File: src/rtl/divider_unit.sv
// divider_unit: multi-cycle radix-2 restoring divide/remainder unit for the
// execute stage. Handles signed/unsigned, 64-bit and 32-bit word variants,
// with divide-by-zero and signed-overflow results produced without iterating.

package pipes;

  typedef logic [63:0] word_t;

  typedef enum logic [4:0] {
    OP_NOP,
    OP_ADD,
    OP_SUB,
    OP_MUL,
    OP_DIV,
    OP_DIVU,
    OP_DIVW,
    OP_DIVUW,
    OP_MOD,
    OP_MODU,
    OP_MODW,
    OP_MODUW
  } decode_op_t;

endpackage

module divider_unit
  import pipes::*;
(
  input  logic       clk,
  input  logic       reset,
  input  logic       valid,
  input  decode_op_t op,
  input  word_t      srca,
  input  word_t      srcb,
  input  logic       flush,
  output logic       ready,
  output logic       busy,
  output logic       done,
  output word_t      result
);

  typedef enum logic [2:0] {
    S_IDLE,
    S_PREP,
    S_ITER,
    S_FIX,
    S_DONE
  } state_t;

  localparam word_t MIN_DWORD = 64'h8000_0000_0000_0000;
  localparam word_t MIN_WORD  = 64'hFFFF_FFFF_8000_0000;

  state_t     state;
  logic       is_signed;
  logic       is_word;
  logic       is_rem;
  logic       q_neg;
  logic       r_neg;
  logic [6:0] cnt;
  word_t      op_a;
  word_t      op_b;
  word_t      div_q;
  word_t      rem_q;
  word_t      quo_q;

  // Word results are always the sign extension of bit 31, even for unsigned ops.
  function automatic word_t word_ext(input word_t v, input logic word);
    return word ? {{32{v[31]}}, v[31:0]} : v;
  endfunction

  function automatic logic is_div_op(input decode_op_t o);
    return o inside {OP_DIV, OP_DIVU, OP_DIVW, OP_DIVUW,
                     OP_MOD, OP_MODU, OP_MODW, OP_MODUW};
  endfunction

  logic       accept;
  logic       a_neg;
  logic       b_neg;
  word_t      abs_a;
  word_t      abs_b;
  logic       div_zero;
  logic       overflow;
  word_t      special_val;
  logic [64:0] shifted;
  logic       borrow;
  word_t      diff;
  word_t      q_fin;
  word_t      r_fin;
  word_t      fix_val;

  assign ready = (state == S_IDLE);
  assign accept = valid && ready && !flush && is_div_op(op);
  assign busy = accept || (state inside {S_PREP, S_ITER, S_FIX});

  // Operand conditioning, one restoring step, and final sign fix-up.
  always_comb begin
    // NOTE: every always_comb output gets a default first so no latch is inferred.
    a_neg       = is_signed && op_a[63];
    b_neg       = is_signed && op_b[63];
    abs_a       = a_neg ? (~op_a + 64'd1) : op_a;
    abs_b       = b_neg ? (~op_b + 64'd1) : op_b;
    div_zero    = (op_b == '0);
    overflow    = is_signed && (op_b == '1) &&
                  (op_a == (is_word ? MIN_WORD : MIN_DWORD));
    special_val = '0;
    if (div_zero) special_val = is_rem ? op_a : '1;
    else          special_val = is_rem ? '0 : op_a;
    special_val = word_ext(special_val, is_word);

    // The partial remainder is always below the divisor, so the shifted
    // value fits 65 bits and the kept difference fits 64 bits.
    shifted = {rem_q, quo_q[63]};
    borrow  = (shifted < {1'b0, div_q});
    diff    = shifted[63:0] - div_q;

    q_fin   = q_neg ? (~quo_q + 64'd1) : quo_q;
    r_fin   = r_neg ? (~rem_q + 64'd1) : rem_q;
    fix_val = word_ext(is_rem ? r_fin : q_fin, is_word);
  end

  // Control FSM and datapath registers; flush and reset both return to IDLE.
  always_ff @(posedge clk) begin
    // NOTE: state registers use non-blocking assignments so every update in
    // this block sees the pre-edge values of the others.
    if (reset) begin
      state     <= S_IDLE;
      is_signed <= 1'b0;
      is_word   <= 1'b0;
      is_rem    <= 1'b0;
      q_neg     <= 1'b0;
      r_neg     <= 1'b0;
      cnt       <= '0;
      op_a      <= '0;
      op_b      <= '0;
      div_q     <= '0;
      rem_q     <= '0;
      quo_q     <= '0;
      done      <= 1'b0;
      result    <= '0;
    end else if (flush) begin
      state <= S_IDLE;
      done  <= 1'b0;
    end else begin
      case (state)
        S_IDLE: begin
          done <= 1'b0;
          if (accept) begin
            is_signed <= op inside {OP_DIV, OP_DIVW, OP_MOD, OP_MODW};
            is_word   <= op inside {OP_DIVW, OP_DIVUW, OP_MODW, OP_MODUW};
            is_rem    <= op inside {OP_MOD, OP_MODU, OP_MODW, OP_MODUW};
            if (op inside {OP_DIVW, OP_MODW}) begin
              op_a <= {{32{srca[31]}}, srca[31:0]};
              op_b <= {{32{srcb[31]}}, srcb[31:0]};
            end else if (op inside {OP_DIVUW, OP_MODUW}) begin
              op_a <= {32'b0, srca[31:0]};
              op_b <= {32'b0, srcb[31:0]};
            end else begin
              op_a <= srca;
              op_b <= srcb;
            end
            state <= S_PREP;
          end
        end
        S_PREP: begin
          q_neg <= a_neg ^ b_neg;
          r_neg <= a_neg;
          div_q <= abs_b;
          rem_q <= '0;
          // Word magnitudes fit in 32 bits; park them at the top so only
          // 32 shifts are needed.
          quo_q <= is_word ? {abs_a[31:0], 32'b0} : abs_a;
          cnt   <= is_word ? 7'd32 : 7'd64;
          if (div_zero || overflow) begin
            result <= special_val;
            done   <= 1'b1;
            state  <= S_DONE;
          end else begin
            state <= S_ITER;
          end
        end
        S_ITER: begin
          rem_q <= borrow ? shifted[63:0] : diff;
          quo_q <= {quo_q[62:0], ~borrow};
          cnt   <= cnt - 7'd1;
          if (cnt == 7'd1) state <= S_FIX;
        end
        S_FIX: begin
          result <= fix_val;
          done   <= 1'b1;
          state  <= S_DONE;
        end
        S_DONE: begin
          done  <= 1'b0;
          state <= S_IDLE;
        end
        default: begin
          done  <= 1'b0;
          state <= S_IDLE;
        end
      endcase
    end
  end

endmodule

File: config.mk
export PLATFORM = asap7
export DESIGN_NAME = divider_unit
export DESIGN_NICKNAME = d
export VERILOG_FILES = /design/src/rtl/divider_unit.sv
export SDC_FILE = /design/constraint.sdc
export NUM_CORES = 2
export LEC_CHECK = 0
export ABC_AREA = 1
export BUFFER_PORTS_ARGS = -buffer_cell BUFx2_ASAP7_75t_R
export CAP_MARGIN = 20
export CORE_UTILIZATION = 45
export CORNER = BC
export CTS_CLUSTER_SIZE = 12
export DETAILED_ROUTE_END_ITERATION = 8
export GPL_TIMING_DRIVEN = 0
export HOLD_SLACK_MARGIN = 5.0
export PLACE_DENSITY = 0.65
export SETUP_SLACK_MARGIN = 15.0
export SYNTH_ARGS = -nofsm -noshare
export SYNTH_HDL_FRONTEND = slang
export SYNTH_SLANG_ARGS = --single-unit
File: constraint.sdc
# times in ps, capacitances in fF
create_clock -name clk -period 290 [get_ports clk]
set_input_delay 58 -clock clk [delete_from_list [all_inputs] [get_ports clk]]
set_output_delay 58 -clock clk [all_outputs]
set_load 1 [all_outputs]
File: asap7_excerpts/config.mk
# From asap7/config.mk (excerpt)
# The design's config.mk overrides what is set with ?=.
export DONT_USE_CELLS          = *x1p*_ASAP7* *xp*_ASAP7*
export DONT_USE_CELLS          += SDF* ICG*
export IO_PLACER_H             ?= M4
export IO_PLACER_V             ?= M5
export PLACE_DENSITY ?= 0.60
export MIN_ROUTING_LAYER       ?= M2
export MIN_CLK_ROUTING_LAYER   ?= M4
export MAX_ROUTING_LAYER       ?= M7
File: asap7_excerpts/tech.lef
# From asap7/lef/asap7_tech_1x_201209.lef (excerpt)
LAYER M2
  TYPE ROUTING ;
  DIRECTION HORIZONTAL ;
  WIDTH 0.018 ;
  PITCH 0.045 0.036 ;
END M2
LAYER M3
  TYPE ROUTING ;
  DIRECTION VERTICAL ;
  PITCH 0.036 ;
  WIDTH 0.018 ;
END M3
LAYER M4
  TYPE ROUTING ;
  DIRECTION HORIZONTAL ;
  PITCH 0.048 ;
  WIDTH 0.024 ;
END M4
LAYER M5
  TYPE ROUTING ;
  DIRECTION VERTICAL ;
  PITCH 0.048 ;
  WIDTH 0.024 ;
END M5
LAYER M6
  TYPE ROUTING ;
  DIRECTION HORIZONTAL ;
  PITCH 0.064 ;
  WIDTH 0.032 ;
END M6
LAYER M7
  TYPE ROUTING ;
  DIRECTION VERTICAL ;
  PITCH 0.064 ;
  WIDTH 0.032 ;
  TYPE ROUTING ;
  DIRECTION VERTICAL ;
END M7
# From asap7/lef/asap7sc7p5t_28_R_1x_220121a.lef (excerpt)
SITE asap7sc7p5t
  CLASS CORE ;
  SIZE 0.054 BY 0.270 ;
END asap7sc7p5t
File: asap7_excerpts/setRC.tcl
# From asap7/setRC.tcl (excerpt)
# kohm/um and fF/um, for estimates until the routed wires are extracted.
set_layer_rc -layer M2 -resistance 4.62311E-02 -capacitance 1.84542E-01
set_layer_rc -layer M3 -resistance 3.63251E-02 -capacitance 1.53955E-01
set_layer_rc -layer M4 -resistance 2.03083E-02 -capacitance 1.89434E-01
set_layer_rc -layer M5 -resistance 1.93005E-02 -capacitance 1.71593E-01
set_layer_rc -layer M6 -resistance 1.18619E-02 -capacitance 1.76146E-01
set_layer_rc -layer M7 -resistance 1.25311E-02 -capacitance 1.47030E-01
set_wire_rc -signal -resistance 3.23151E-02 -capacitance 1.73323E-01
set_wire_rc -clock -resistance 5.13971E-02 -capacitance 1.44549E-01
File: asap7_excerpts/cells.lib
/* Excerpt of the cell library that the flow read, with its values unchanged. It holds, for a
   selection of cell families, the type with the most total area after synthesis. It also covers
   part of the worst setup path after synthesis. Delay tables are given for some arcs of that path.
   The other tables are samples, cut to their first index points. All files have the units and
   conditions of the first. Everything else is left out. */
/* asap7/lib/NLDM/asap7sc7p5t_AO_RVT_FF_nldm_211120.lib.gz */
library (asap7sc7p5t_AO_RVT_FF_nldm_211120) {
  delay_model : table_lookup;
  capacitive_load_unit (1,ff);
  leakage_power_unit : "1pW";
  time_unit : "1ps";
  voltage_unit : "1V";
  nom_temperature : 0;
  nom_voltage : 0.77;
  operating_conditions (PVT_0P77V_0C) {
    process : 1;
    temperature : 0;
    voltage : 0.77;
  }
  power_lut_template (power_template_7x7_x1) {
    variable_1 : input_transition_time;
    variable_2 : total_output_net_capacitance;
  }
  cell (AOI21x1_ASAP7_75t_R) {
    area : 0.11664;
    leakage_power () {
      value : 80.7926;
    }
    pin (Y) {
      direction : output;
      function : "(!A1 * !B) + (!A2 * !B)";
      max_capacitance : 23.04;
      internal_power () {
        related_pin : "B";
        when : "(!A1 * !A2)";
        rise_power (power_template_7x7_x1) {
          index_1 ("5, 10, 20");
          index_2 ("0.36, 0.72");
          values ( \
            "0.3248, 0.329582", \
            "0.319334, 0.321987", \
            "0.323579, 0.324528" \
          );
        }
      }
    }
    pin (A1) {
      direction : input;
      capacitance : 1.23979;
    }
    pin (A2) {
      direction : input;
      capacitance : 1.08977;
    }
    pin (B) {
      direction : input;
      capacitance : 1.24162;
    }
  }
}
/* asap7/lib/NLDM/asap7sc7p5t_SIMPLE_RVT_FF_nldm_211120.lib.gz */
library (asap7sc7p5t_SIMPLE_RVT_FF_nldm_250407) {
  lu_table_template (delay_template_7x7) {
    variable_1 : input_net_transition;
    variable_2 : total_output_net_capacitance;
  }
  cell (NAND2x1_ASAP7_75t_R) {
    area : 0.08748;
    cell_leakage_power : 73.0228;
    leakage_power () {
      value : 73.0228;
    }
    pin (Y) {
      direction : output;
      function : "(!A) + (!B)";
      max_capacitance : 46.08;
    }
    pin (A) {
      direction : input;
      capacitance : 1.07898;
    }
    pin (B) {
      direction : input;
      capacitance : 1.08055;
    }
  }
  cell (NAND3x1_ASAP7_75t_R) {
    area : 0.16038;
    pin (Y) {
      direction : output;
      function : "(!A) + (!B) + (!C)";
      max_capacitance : 46.08;
      timing () {
        related_pin : "A";
        timing_sense : negative_unate;
        timing_type : combinational;
        cell_rise (delay_template_7x7) {
          index_1 ("5, 10, 20, 40, 80, 160, 320");
          index_2 ("0.72, 1.44, 2.88, 5.76, 11.52, 23.04, 46.08");
          values ( \
            "7.12961, 9.28674, 13.3664, 21.1675, 36.4305, 66.7343, 127.234", \
            "8.72899, 10.8343, 14.9172, 22.7867, 38.1283, 68.4893, 129.019", \
            "11.1919, 13.8669, 18.2093, 26.0992, 41.4956, 71.9561, 132.534", \
            "14.7761, 18.2424, 23.8799, 32.908, 48.3704, 78.898, 139.546", \
            "20.2389, 24.7138, 32.1917, 43.9108, 62.196, 92.8937, 153.411", \
            "28.9161, 34.7815, 44.5006, 59.8166, 83.8355, 120.64, 181.924", \
            "43.3181, 50.9037, 63.4919, 83.7438, 115.192, 163.625, 237.752" \
          );
        }
      }
    }
    pin (A) {
      direction : input;
      capacitance : 1.42068;
    }
    pin (B) {
      direction : input;
      capacitance : 1.38196;
    }
    pin (C) {
      direction : input;
      capacitance : 1.33341;
    }
  }
  cell (NOR2x2_ASAP7_75t_R) {
    area : 0.1458;
    pin (Y) {
      direction : output;
      function : "(!A * !B)";
      max_capacitance : 92.16;
      timing () {
        related_pin : "A";
        timing_sense : negative_unate;
        timing_type : combinational;
        cell_fall (delay_template_7x7) {
          index_1 ("5, 10, 20, 40, 80, 160, 320");
          index_2 ("1.44, 2.88, 5.76, 11.52, 23.04, 46.08, 92.16");
          values ( \
            "6.93264, 8.73211, 12.1946, 18.9811, 32.4361, 59.2911, 112.931", \
            "8.44666, 10.2645, 13.7471, 20.5541, 34.041, 60.8854, 114.546", \
            "10.7156, 13.02, 16.8879, 23.7455, 37.2477, 64.1424, 117.774", \
            "13.7775, 16.8085, 21.8272, 29.9906, 43.7167, 70.5953, 124.258", \
            "17.9366, 21.8517, 28.4557, 39.1611, 55.9979, 83.5882, 137.283", \
            "23.6692, 28.6913, 37.2894, 51.4539, 73.5418, 107.884, 163.325", \
            "31.7071, 38.2692, 49.5177, 67.7089, 96.9505, 142.348, 211.687" \
          );
        }
      }
    }
    pin (A) {
      direction : input;
      capacitance : 2.10831;
    }
    pin (B) {
      direction : input;
      capacitance : 2.22658;
    }
  }
}
/* asap7/lib/NLDM/asap7sc7p5t_SEQ_RVT_FF_nldm_220123.lib */
library (asap7sc7p5t_SEQ_RVT_FF_nldm_220123) {
  power_lut_template (passive_power_template_7x1) {
    variable_1 : input_transition_time;
  }
  cell (DFFHQNx1_ASAP7_75t_R) {
    area : 0.2916;
    leakage_power () {
      value : 150.698;
    }
    pin (QN) {
      direction : output;
      function : "IQN";
      max_capacitance : 46.08;
    }
    pin (CLK) {
      direction : input;
      capacitance : 0.52201;
      internal_power () {
        when : "(!D * !QN)";
        fall_power (passive_power_template_7x1) {
          index_1 ("5, 10");
          values ( \
            "0.729938, 0.724046" \
          );
        }
      }
    }
    pin (D) {
      direction : input;
      capacitance : 0.62135;
    }
    ff (IQN,IQNN) {
      clocked_on : "CLK";
      next_state : "!D";
    }
  }
}
### Use of the excerpt's cells after synthesis

Cells by type
* DFFHQNx1: count 400, total area 116.640 µm²
* AOI21x1: count 477, total area 55.637 µm²
* NAND2x1: count 538, total area 47.064 µm²
* NAND3x1: count 59, total area 9.462 µm²
* NOR2x2: count 11, total area 1.604 µm²
* other types (40): count 3442, total area 322.728 µm²
* all cells: count 4927, total area 553.136 µm²

### Slew, load and delay along the worst setup path after synthesis

Ideal clock, no wire load.

* path kind: reg-to-reg
* clock arrival at the launching flip-flop: 0.0 ps

Arcs
* DFFHQNx1: timing arc CLK to QN, edge in and out rise to fall, slew at the input 0.0 ps, fanout 5, load 6.06 fF, cell delay 49.7 ps
* NAND2x2: timing arc A to Y, edge in and out fall to rise, slew at the input 39.6 ps, fanout 3, load 4.03 fF, cell delay 21.5 ps
* NOR2x2: timing arc A to Y, edge in and out rise to fall, slew at the input 24.4 ps, fanout 2, load 2.68 fF, cell delay 13.5 ps
* NAND2x2: timing arc A to Y, edge in and out fall to rise, slew at the input 14.8 ps, fanout 2, load 5.13 fF, cell delay 16.1 ps
* NOR2x2: timing arc B to Y, edge in and out rise to fall, slew at the input 21.6 ps, fanout 2, load 2.52 fF, cell delay 11.1 ps
* NAND3x1: timing arc A to Y, edge in and out fall to rise, slew at the input 13.1 ps, fanout 2, load 3.31 fF, cell delay 17.1 ps
* NOR2x2: timing arc B to Y, edge in and out rise to fall, slew at the input 30.3 ps, fanout 4, load 3.26 fF, cell delay 13.8 ps
* NAND3x1: timing arc A to Y, edge in and out fall to rise, slew at the input 15.7 ps, fanout 2, load 2.18 fF, cell delay 14.7 ps
* NOR2x1: timing arc B to Y, edge in and out rise to fall, slew at the input 23.9 ps, fanout 2, load 1.80 fF, cell delay 13.1 ps
* BUFx3: timing arc A to Y, edge in and out fall to fall, slew at the input 14.9 ps, fanout 10, load 9.17 fF, cell delay 22.5 ps
* BUFx4f: timing arc A to Y, edge in and out fall to fall, slew at the input 18.3 ps, fanout 10, load 11.89 fF, cell delay 23.2 ps
* NOR3x1: timing arc A to Y, edge in and out fall to rise, slew at the input 18.2 ps, fanout 1, load 1.08 fF, cell delay 10.5 ps
* OAI21x1: timing arc A2 to Y, edge in and out rise to fall, slew at the input 15.3 ps, fanout 1, load 1.09 fF, cell delay 8.6 ps
* AOI21x1: timing arc A2 to Y, edge in and out fall to rise, slew at the input 15.7 ps, fanout 1, load 1.10 fF, cell delay 10.9 ps
* NOR2x1: timing arc B to Y, edge in and out rise to fall, slew at the input 18.2 ps, fanout 1, load 1.09 fF, cell delay 9.8 ps
* AOI21x1: timing arc A2 to Y, edge in and out fall to rise, slew at the input 11.9 ps, fanout 1, load 0.62 fF, cell delay 8.8 ps

* arrival: 265.1 ps
* required time: 274.6 ps
* path slack: 9.5 ps

==> results.ini <==
[logic_synthesis]
netlist_area_um2 = 553.1
synth.net_count = 5065
ys_seq_area_share_pct = 21.09
syn_inst = 4927
synth_ff_type = DFFHQNx1
syn_avg_cell_area_um2 = 0.1123
ys_types = 45
synth_top_cell_by_area = DFFHQNx1
synth_area_leaders = DFFHQNx1 21%, AOI21x1 10%, NAND2x1 8.5%, OAI21x1 7.2%, NOR2x1 6.9%
synth_warnings = 1
async_reset_ff_share_pct = 0
yosysMostFrequentCell = INVx1
synth_top_cell_area_share_pct = 21.09
yosys-top-cells-count = 546 x INVx1, 538 x NAND2x1, 477 x AOI21x1
ys_seq_elements = 400

[routing]
dr.max_layer_used = M7
wl_m3_mm = 8.649
wl_per_cell_um = 3.263
wl_mm = 19.44
drtIter0Drc = 845
wl_m2_mm = 6.960
wl_m4_mm = 3.245
antenna_left = 0
first_pass_iters = 5
vias = 48310
drc = 0
vias_per_cell = 8.111

[finish]
stdcell_count = 5956
seqCellArea_um2 = 117.3
multi_input_area_um2 = 390.4
antenna_cells = 0
drive_gt1_share_pct = 40.23
fin_util_pct = 53.17
fill_cells = 6536
final_nets = 5766
syn_to_final_growth_pct = 17.16

[grt]
grt_max_degree = 14
grt_pass1_wl_mm = 26.73
grt_pass1_vias = 40370
overflow = 0
grt_use_total_pct = 16.28

[timing]
min_period_ps = 303.8
slew_violations = 0
relSlewSlack_pct = 66.71
setup_viol = 62
tns_ps = -380.3
tightestPinTransition_ps = 106.5
rsz0062_at_grt = yes
period_share_pct = 104.8
fmaxAchievable_ghz = 3.292
layout_setup_ws_ps = -13.80
finalHoldViolCount = 0
fin_skew_ps = 12.11

[power]
pwr-share-comb_pct = 39.3
p_switching_mw = 2.473
peakVddDrop_mv = 7.859
p_leak_nw = 521.1
power_mw = 7.142
powerDensity_nw_per_um2 = 11020
switching_share_pct = 34.63
intPower_mw = 4.668
clkPwrFrac_pct = 29.8
power_frac_seq_pct = 30.9

[job]
drv_cap = 0

[critical_path]
slowest_delay_ps = 49
worstPathRequired_ps = 353
critical_path_class = reg -> reg
cp-start-kind = flip-flop
worst_path_max_delay_cell = DFFHQNx2
crit_arrival_ps = 367
path_cells = NAND2x2, NOR2x2, NAND2x2, NOR2x2, NAND3x2, NOR2x2, NAND3x2, BUFx3, OAI21x1, NAND2x2, AOI21x1, BUFx6f, AOI21x1, OAI21x1, AOI21x1
path_max_fanout = 5
timing.critical_path.buf_inv = 2
cp-end-kind = flip-flop
critPathTopFamily = simple AND/OR/NAND/NOR gates

[floorplan]
rows = 129
start_util_pct = 45.38
die_w_um = 37.06
core_um2 = 1219
pin_count = 204
die_y_um = 37.06
dieArea_um2 = 1373

[worst_hold_path]
hp-class = in -> reg

[cts]
clk_latency_ps = 81
cts_made_buffers = 39
cts_tree = done
htreeDepth = 2
path_clk_slew_ps = 11
cts_root_buf = BUFx8
clock-sinks = 400
cts_max_path_buffers = 3

[place]
place.gp.congestion = 0.6999
place_inst = 5452
dp_hpwl_mm = 15.77
io_buffers = 202

[run_status]
status = complete, but fails checks
violations = negative setup slack

-- final timing paths --
check                           cells after the start  slack (ps)          to       from
worst max register to register                     15         -14  result[59]    op_b[8]
worst min-delay path                                3          11    op_a[59]   srca[59]
worst max-delay path                               15         -14  result[59]    op_b[8]
worst min register to register                      2          46   quo_q[61]  quo_q[61]
-- cells by family (layout without fill, tap and decap cells) --
logic type / Yosys count / in the layout / synth area share, %
AOI/OAI and AO/OA: 1738 / 1738 / 34.03
DFF: 400 / 400 / 21.09
and+or+nand+nor: 1589 / 1589 / 27.25
adders and majority gates: 53 / 53 / 1.270
buffers and inverters: 909 / 1615 / 9.444
xor gates and xnor gates: 238 / 238 / 6.914
-- final cells by class --
cell class	count	area share (%)
Tap cell	323	1.453
Multi-Input combinational cell	3618	60.24
Clock buffer	42	1.852
Buffer	349	5.289
Clock inverter	4	0.2790
Timing Repair Buffer	660	8.864
Inverter	560	3.928
Sequential cell	400	18.09
-- metrics by stage --
step	hold slack, ps	area [um2]	setup WS (ps)
after CTS	5.099	636.7	-11.52
after global routing	6.102	648.1	-19.11
final	11.28	648.1	-13.80
after global placement	44.02	577.6	-41.89
after detailed placement	44.57	577.6	-43.40
after floorplan	42.33	553.5	15.59
-- layout by cell type, fill, tap and decap left out, drive strengths merged, types with 7 or more instances in the layout --
| master | netlist | layout |
|---|---|---|
| OA211 | 112 | 112 |
| XOR2 | 169 | 169 |
| AOI21 | 477 | 477 |
| OR5 | 7 | 7 |
| OAI21 | 342 | 342 |
| OR4 | 12 | 12 |
| NOR2 | 449 | 449 |
| AND4 | 63 | 63 |
| NOR3 | 47 | 47 |
| INV | 560 | 560 |
| XNOR2 | 69 | 69 |
| BUF | 349 | 1051 |
| AO221 | 17 | 17 |
| AND2 | 236 | 236 |
| DFFHQN | 400 | 400 |
| NAND3 | 61 | 61 |
| OR2 | 25 | 25 |
| AOI221 | 19 | 19 |
| AND3 | 125 | 125 |
| NAND2 | 552 | 552 |
| MAJ | 52 | 52 |
| AO21 | 422 | 422 |
| OA21 | 336 | 336 |
-- power by group through the flow --
stage / Combinational [mW] / Sequential, mW / Clock, mW
final: 2.80 / 2.21 / 2.13
after global placement: 2.16 / 2.27 / 0
after detailed placement: 2.16 / 2.27 / 0
after CTS: 2.64 / 2.21 / 2.13
after global routing: 2.86 / 2.21 / 2.20
after floorplan: 1.82 / 2.26 / 0
-- layer usage --
| metal | track usage (%) | up-vias |
|---|---|---|
| M4 | 8.642 | 384 |
| M6 | 0.05368 | 8 |
| M1 | - | 17670 |
| M2 | 37.64 | 26370 |
| M5 | 2.785 | 30 |
| M7 | 0.1963 | - |
| M3 | 30.54 | 3848 |
-- flip-flops by register name, indices dropped and copies added (netlist names), 3 cells and up --
signal  cells
state       3
rem_q      64
result     64
cnt         7
op_b       64
div_q      64
op_a       64
quo_q      64
-- worst min-delay path: stages --
cell,delay [ps]
BUFx2,10
AO21x1,13
OA211x2,23
-- what timing repair did --
| item | in CTS | in global routing |
|---|---|---|
| resized for setup | 389 | 73 |
| hold buffers | 139 | 0 |
| hold endpoints to repair | 80 | 0 |
| cloned | 22 | 1 |
| endpoints found under the setup margin | 240 | 182 |
| pin swaps | 252 | 152 |
| setup buffers | 203 | 93 |
(Power assumes the default switching activity.)
